File: src/rtl/alu_self_check_pkg.sv
// alu_self_check_pkg: op encodings, table sizing and FSM states shared by the ALU self-checker.
package alu_self_check_pkg;
  localparam logic [2:0] OP_AND = 3'd0;
  localparam logic [2:0] OP_OR  = 3'd1;
  localparam logic [2:0] OP_ADD = 3'd2;
  localparam logic [2:0] OP_SUB = 3'd6;
  localparam logic [2:0] OP_SLT = 3'd7;
  localparam int NUM_VECTORS_DEF = 11;
  localparam int DW = 4;
  localparam int OW = 3;
  typedef enum logic [2:0] {S_IDLE, S_DRIVE, S_SETTLE, S_CHECK, S_DONE} state_e;
endpackage

File: src/rtl/alu_vec_rom.sv
// alu_vec_rom: combinational stimulus table of operands and expected ALU responses.
module alu_vec_rom
  import alu_self_check_pkg::*;
(
  input  logic [3:0]    idx_i,
  output logic [DW-1:0] a_o,
  output logic [DW-1:0] b_o,
  output logic          ci_o,
  output logic [OW-1:0] op_o,
  output logic [DW-1:0] exp_r_o,
  output logic          exp_flag_o
);
  // exp_flag is the expected slt for OP_SLT and the expected carry-out otherwise
  always_comb begin
    {a_o, b_o, ci_o, op_o, exp_r_o, exp_flag_o} = '0;
    case (idx_i)
      4'd0:  {a_o, b_o, ci_o, op_o, exp_r_o, exp_flag_o} = {4'd4,  4'd2,  1'b0, OP_ADD, 4'd6,  1'b0};
      4'd1:  {a_o, b_o, ci_o, op_o, exp_r_o, exp_flag_o} = {4'd5,  4'd2,  1'b1, OP_SUB, 4'd3,  1'b1};
      4'd2:  {a_o, b_o, ci_o, op_o, exp_r_o, exp_flag_o} = {4'd2,  4'd4,  1'b1, OP_SUB, 4'd14, 1'b0};
      4'd3:  {a_o, b_o, ci_o, op_o, exp_r_o, exp_flag_o} = {4'd2,  4'd3,  1'b1, OP_SUB, 4'd15, 1'b0};
      4'd4:  {a_o, b_o, ci_o, op_o, exp_r_o, exp_flag_o} = {4'd2,  4'd7,  1'b1, OP_SLT, 4'd11, 1'b1};
      4'd5:  {a_o, b_o, ci_o, op_o, exp_r_o, exp_flag_o} = {4'd4,  4'd4,  1'b1, OP_SLT, 4'd0,  1'b0};
      4'd6:  {a_o, b_o, ci_o, op_o, exp_r_o, exp_flag_o} = {4'd5,  4'd4,  1'b1, OP_SLT, 4'd1,  1'b0};
      4'd7:  {a_o, b_o, ci_o, op_o, exp_r_o, exp_flag_o} = {4'd15, 4'd0,  1'b1, OP_SLT, 4'd15, 1'b1};
      4'd8:  {a_o, b_o, ci_o, op_o, exp_r_o, exp_flag_o} = {4'd12, 4'd12, 1'b1, OP_SLT, 4'd0,  1'b0};
      4'd9:  {a_o, b_o, ci_o, op_o, exp_r_o, exp_flag_o} = {4'd1,  4'd1,  1'b0, OP_AND, 4'd1,  1'b0};
      4'd10: {a_o, b_o, ci_o, op_o, exp_r_o, exp_flag_o} = {4'd1,  4'd0,  1'b0, OP_OR,  4'd1,  1'b0};
      default: ;
    endcase
  end
endmodule

File: src/rtl/alu_self_check.sv
// alu_self_check: walks the vector table through an external 4-bit ALU and tallies pass/fail.
module alu_self_check
  import alu_self_check_pkg::*;
#(
  parameter int SETTLE_CYCLES = 2,
  parameter int NUM_VECTORS   = NUM_VECTORS_DEF
) (
  input  logic          clk,
  input  logic          reset,
  input  logic          start,
  output logic [DW-1:0] alu_a,
  output logic [DW-1:0] alu_b,
  output logic          alu_ci,
  output logic [OW-1:0] alu_op,
  input  logic [DW-1:0] alu_r,
  input  logic          alu_co,
  input  logic          alu_slt,
  output logic          busy,
  output logic          done,
  output logic [3:0]    pass_cnt,
  output logic [3:0]    fail_cnt,
  output logic [3:0]    first_fail_idx,
  output logic          fail_seen
);
  localparam logic [7:0] CNT_LAST = 8'(SETTLE_CYCLES - 1);
  localparam logic [3:0] IDX_LAST = 4'(NUM_VECTORS - 1);
  state_e state_q, state_d;
  logic [3:0] idx_q;
  logic [7:0] cnt_q;
  logic [DW-1:0] v_a, v_b, v_r;
  logic [OW-1:0] v_op;
  logic v_ci, v_flag, match;
  alu_vec_rom u_rom (
    .idx_i     (idx_q),
    .a_o       (v_a),
    .b_o       (v_b),
    .ci_o      (v_ci),
    .op_o      (v_op),
    .exp_r_o   (v_r),
    .exp_flag_o(v_flag)
  );
  assign match = (alu_r == v_r) && (((alu_op == OP_SLT) ? alu_slt : alu_co) == v_flag);
  always_comb begin
    state_d = state_q;
    case (state_q)
      S_IDLE:   state_d = start ? S_DRIVE : S_IDLE;
      S_DRIVE:  state_d = (SETTLE_CYCLES == 0) ? S_CHECK : S_SETTLE;
      S_SETTLE: state_d = (cnt_q == CNT_LAST) ? S_CHECK : S_SETTLE;
      S_CHECK:  state_d = (idx_q == IDX_LAST) ? S_DONE : S_DRIVE;
      default:  state_d = S_IDLE;
    endcase
  end
  // busy/done lag the state by one edge so every output comes straight from a flop
  always_ff @(posedge clk) begin
    if (reset) begin
      state_q <= S_IDLE;
      {idx_q, cnt_q, busy, done, pass_cnt, fail_cnt, first_fail_idx, fail_seen} <= '0;
      {alu_a, alu_b, alu_ci, alu_op} <= '0;
    end else begin
      state_q <= state_d;
      done    <= state_q == S_DONE;
      busy    <= (state_q == S_IDLE) ? start : state_q != S_DONE;
      if (state_q == S_IDLE && start) begin
        {idx_q, pass_cnt, fail_cnt, first_fail_idx, fail_seen} <= '0;
      end
      if (state_q == S_DRIVE) begin
        {alu_a, alu_b, alu_ci, alu_op} <= {v_a, v_b, v_ci, v_op};
        cnt_q <= '0;
      end
      if (state_q == S_SETTLE) cnt_q <= cnt_q + 8'd1;
      if (state_q == S_CHECK) begin
        if (match) pass_cnt <= pass_cnt + 4'd1;
        else begin
          fail_cnt <= fail_cnt + 4'd1;
          if (!fail_seen) begin
            first_fail_idx <= idx_q;
            fail_seen      <= 1'b1;
          end
        end
        if (idx_q != IDX_LAST) idx_q <= idx_q + 4'd1;
      end
    end
  end
endmodule

File: config.mk
export PLATFORM = ihp-sg13g2
export DESIGN_NAME = alu_self_check
export DESIGN_NICKNAME = d
export VERILOG_FILES = /design/src/rtl/alu_self_check_pkg.sv /design/src/rtl/alu_vec_rom.sv /design/src/rtl/alu_self_check.sv
export SDC_FILE = /design/constraint.sdc
export NUM_CORES = 1
export LEC_CHECK = 0
export ABC_AREA = 1
export BUFFER_PORTS_ARGS = -buffer_cell sg13g2_buf_4
export CAP_MARGIN = 40
export CORE_MARGIN = 18
export CORE_UTILIZATION = 62
export DETAILED_ROUTE_END_ITERATION = 7
export GPL_TIMING_DRIVEN = 0
export PLACE_DENSITY = 0.87
export SYNTH_ARGS = -nofsm -noshare
export SYNTH_HDL_FRONTEND = slang
export SYNTH_SLANG_ARGS = --single-unit
File: constraint.sdc
create_clock -name clk -period 4 [get_ports clk]
set_clock_uncertainty 0.05 [all_clocks]
set_input_delay 0.8 -clock clk [delete_from_list [all_inputs] [get_ports clk]]
set_output_delay 0.8 -clock clk [all_outputs]
set_load 0.01 [all_outputs]
==> flow_metrics.py <==
metrics = {
    "cts": {
        "clock_sinks": 41,
        "postCtsSetupRepairBufs": 0,
        "clk_latency_ns": 0.22,
        "cts_resized": 0,
        "path_clk_slew_ns": 0.05,
        "cts_buffers": 9,
        "htreeDepth": 3,
        "clk_path_buf_depth": 2,
        "cts_hold_buf": 0,
        "cts_tree": "done",
        "root_buffer": "buf_4",
    },
    "logic_synthesis": {
        "synth.area.mux_share_pct": 0,
        "synth_seq_cells": 41,
        "synth_common_cells": "nand2_1, dfrbpq_1, inv_1, nor2_1, a21oi_1",
        "syn-cell-area_um2": 4310,
        "synth_comb_area_leader": "simple AND/OR/NAND/NOR gates",
        "ys_top_cells_by_area": "dfrbpq_1, nand2_1, a21oi_1",
        "yosysSeqAreaShare_pct": 46.6,
        "synth_compound_area_share_pct": 13.5,
        "synthFlopType": "dfrbpq_1",
        "syn_avg_cell_area_um2": 13.5,
        "synth_top_area_cell": "dfrbpq_1",
        "yosysMostFrequentCell": "nand2_1",
        "synth_top_area_share_pct": 46.6,
        "synth-simple-area-share_pct": 31.9,
        "yosysUniqueCellTypes": 25,
        "synth_xor_area_share_pct": 0.336,
        "synth_cells": 319,
        "yosysWarnings": 1,
    },
    "sta": {
        "min_period_ns": 1.79,
        "tightest_slew_ns": 0.444,
        "fin_setup_tns_ns": 0,
        "rsz0062_at_grt": "false",
        "clock.fmax_mhz": 559,
        "setup_viol": 0,
        "final_max_slew_viol_count": 0,
        "finalHoldViolations": 0,
        "final.period_utilization_pct": 44.7,
        "drv_fanout": 0,
        "slew_headroom_pct": 82.3,
    },
    "min_path": {
        "hold_path_class": "reg -> reg",
        "hp-start": "cnt_q[7]",
    },
    "detailed_routing": {
        "wl_um": 8500,
        "routed-wl-metal4_um": 476,
        "vias": 2346,
        "metal2_length_um": 4490,
        "top_layer_used": "Metal4",
        "route.metal3.wl_um": 3540,
        "ant_nets": 0,
        "dr.pass1.iters": 4,
        "routed_via_density": 5.61,
        "wl_per_cell_um": 20.3,
        "drc": 0,
        "drt-initial-drc-count": 227,
    },
    "final_layout": {
        "layout.nets": 422,
        "multi_input_area_um2": 1970,
        "ff_latch_area_um2": 2010,
        "diodes": 0,
        "fillCellCount": 287,
        "drive_above_1_share_pct": 18.2,
        "area_delta_synth_final_pct": 23.8,
    },
    "critical_path": {
        "crit_arrival_ns": 1.85,
        "crit_start": "idx_q[3]",
        "path_max_fanout": 8,
        "r2r_start": "idx_q[3]",
        "start_kind": "flop",
        "critPathCaptureType": "flop",
        "crit_type": "reg -> reg",
        "worstPathRequired_ns": 4.06,
    },
    "power": {
        "netSwitchingFraction_pct": 18.0,
        "intPower_uw": 690,
        "power_switching_uw": 151,
        "pwr-share-clk_pct": 22.2,
        "p_leak_nw": 107,
        "p_per_area_nw_per_um2": 158,
        "combPwrFrac_pct": 9.0,
        "ir_drop_mv": 2.01,
        "power_frac_seq_pct": 68.8,
        "power.total_uw": 842,
    },
    "die": {
        "die_w_um": 119,
        "taps": 0,
        "rows": 21,
        "die_h_um": 119,
        "initial_core_util_pct": 65.5,
        "io_pins": 36,
        "core_um2": 6590,
        "dieArea_um2": 14300,
    },
    "placement": {
        "portBuffers": 35,
        "routabilityCongestion": 0.475,
        "hpwl_um": 6800,
    },
    "job": {
        "maxCapViolCount": 0,
    },
    "grt": {
        "antenna_found_initial": 0,
        "grt_pass1_vias": 2274,
        "grt.total_usage_pct": 8.65,
        "grt_max_degree": 9,
        "grt_overflow": 0,
        "grt_pass1_wl_um": 13800,
    },
    "outcome": {
        "status": "completed",
    },
}
[final timing paths]
path / endpoint / slack [ns] / cells past startpoint
setup / recovery: first_fail_idx[3] / 2.21 / 14
hold / removal: cnt_q[7] / 0.26 / 2
setup reg to reg: first_fail_idx[3] / 2.21 / 14
hold reg to reg: cnt_q[7] / 0.26 / 2
[layer usage]
layer	vias to the layer above	GRT usage (%)
Metal1	1224	-
Metal2	1031	23.6
Metal3	91	12.4
Metal4	0	0.0668
Metal5	-	0
[worst max-delay path, cell delays in order, from the launching register on]
cell      delay (ns)
dfrbpq_1        0.20
buf_8           0.08
buf_1           0.18
nor2_2          0.14
nand2_1         0.08
nand2_1         0.07
nor2b_2         0.09
nand3_1         0.12
nand2_1         0.07
nor2b_2         0.05
nand2_2         0.09
nand3_1         0.26
nand2_1         0.08
nand2_1         0.07
nor2_2          0.05
[through the flow]
| step | setup WS (ns) | hold WS [ns] | util, % | cells | area [µm²] |
|---|---|---|---|---|---|
| after floorplan | 2.31 | 0.215 | - | 359 | 4600 |
| after global placement | 2.09 | 0.235 | 77.6 | 394 | 5110 |
| after detailed placement | 2.03 | 0.238 | 78.4 | 402 | 5170 |
| after CTS | 2.25 | 0.260 | 81.0 | 418 | 5340 |
| after global routing | 2.08 | 0.278 | 81.0 | 418 | 5340 |
| final | 2.21 | 0.265 | 81.0 | 418 | 5340 |
[cells by family (layout without fill, tap and decap cells)]
logic type	count (synthesis)	after routing
AO/OA/AOI/OAI	62	62
XOR/XNOR	1	1
buffers and inverters	51	110
flip-flops	41	41
other	1	41
AND/OR/NAND/NOR	163	163
[final cells by class]
class / count / area share [%]
Sequential cell: 41 / 37.6
Multi-Input combinational cell: 226 / 37.0
Timing Repair Buffer: 43 / 10.6
Tie cell: 41 / 5.57
Inverter: 43 / 4.66
Clock buffer: 9 / 2.45
Buffer: 8 / 1.43
Clock inverter: 7 / 0.714
[sequential cells by signal, summed over array words and instances, names as in the netlist]
register / cells
alu_b: 4
alu_a: 4
done: 1
busy: 1
fail_seen: 1
fail_cnt: 4
state_q: 3
alu_op: 2
first_fail_idx: 4
cnt_q: 8
alu_ci: 1
pass_cnt: 4
idx_q: 4
[power by group through the flow]
stage	clock [mW]	sequential (mW)	combinational, mW
floorplan	0	0.587	0.0389
global placement	0	0.586	0.0703
detailed placement	0	0.587	0.0745
CTS	0.191	0.579	0.0749
global route	0.208	0.580	0.0846
finish	0.187	0.579	0.0759
[layout by cell type, fill, tap and decap left out, drive strengths merged]
cell type / count
nand2b: 4
nor4: 3
o21ai: 21
nor3: 7
nand2: 67
nor2b: 6
tiehi: 41
dfrbpq: 41
a21oi: 34
inv: 50
and3: 1
a221oi: 2
nand3: 23
a22oi: 5
xnor2: 1
nand4: 5
nor2: 47
buf: 60
Note: power is estimated with default switching activity, not from simulation.
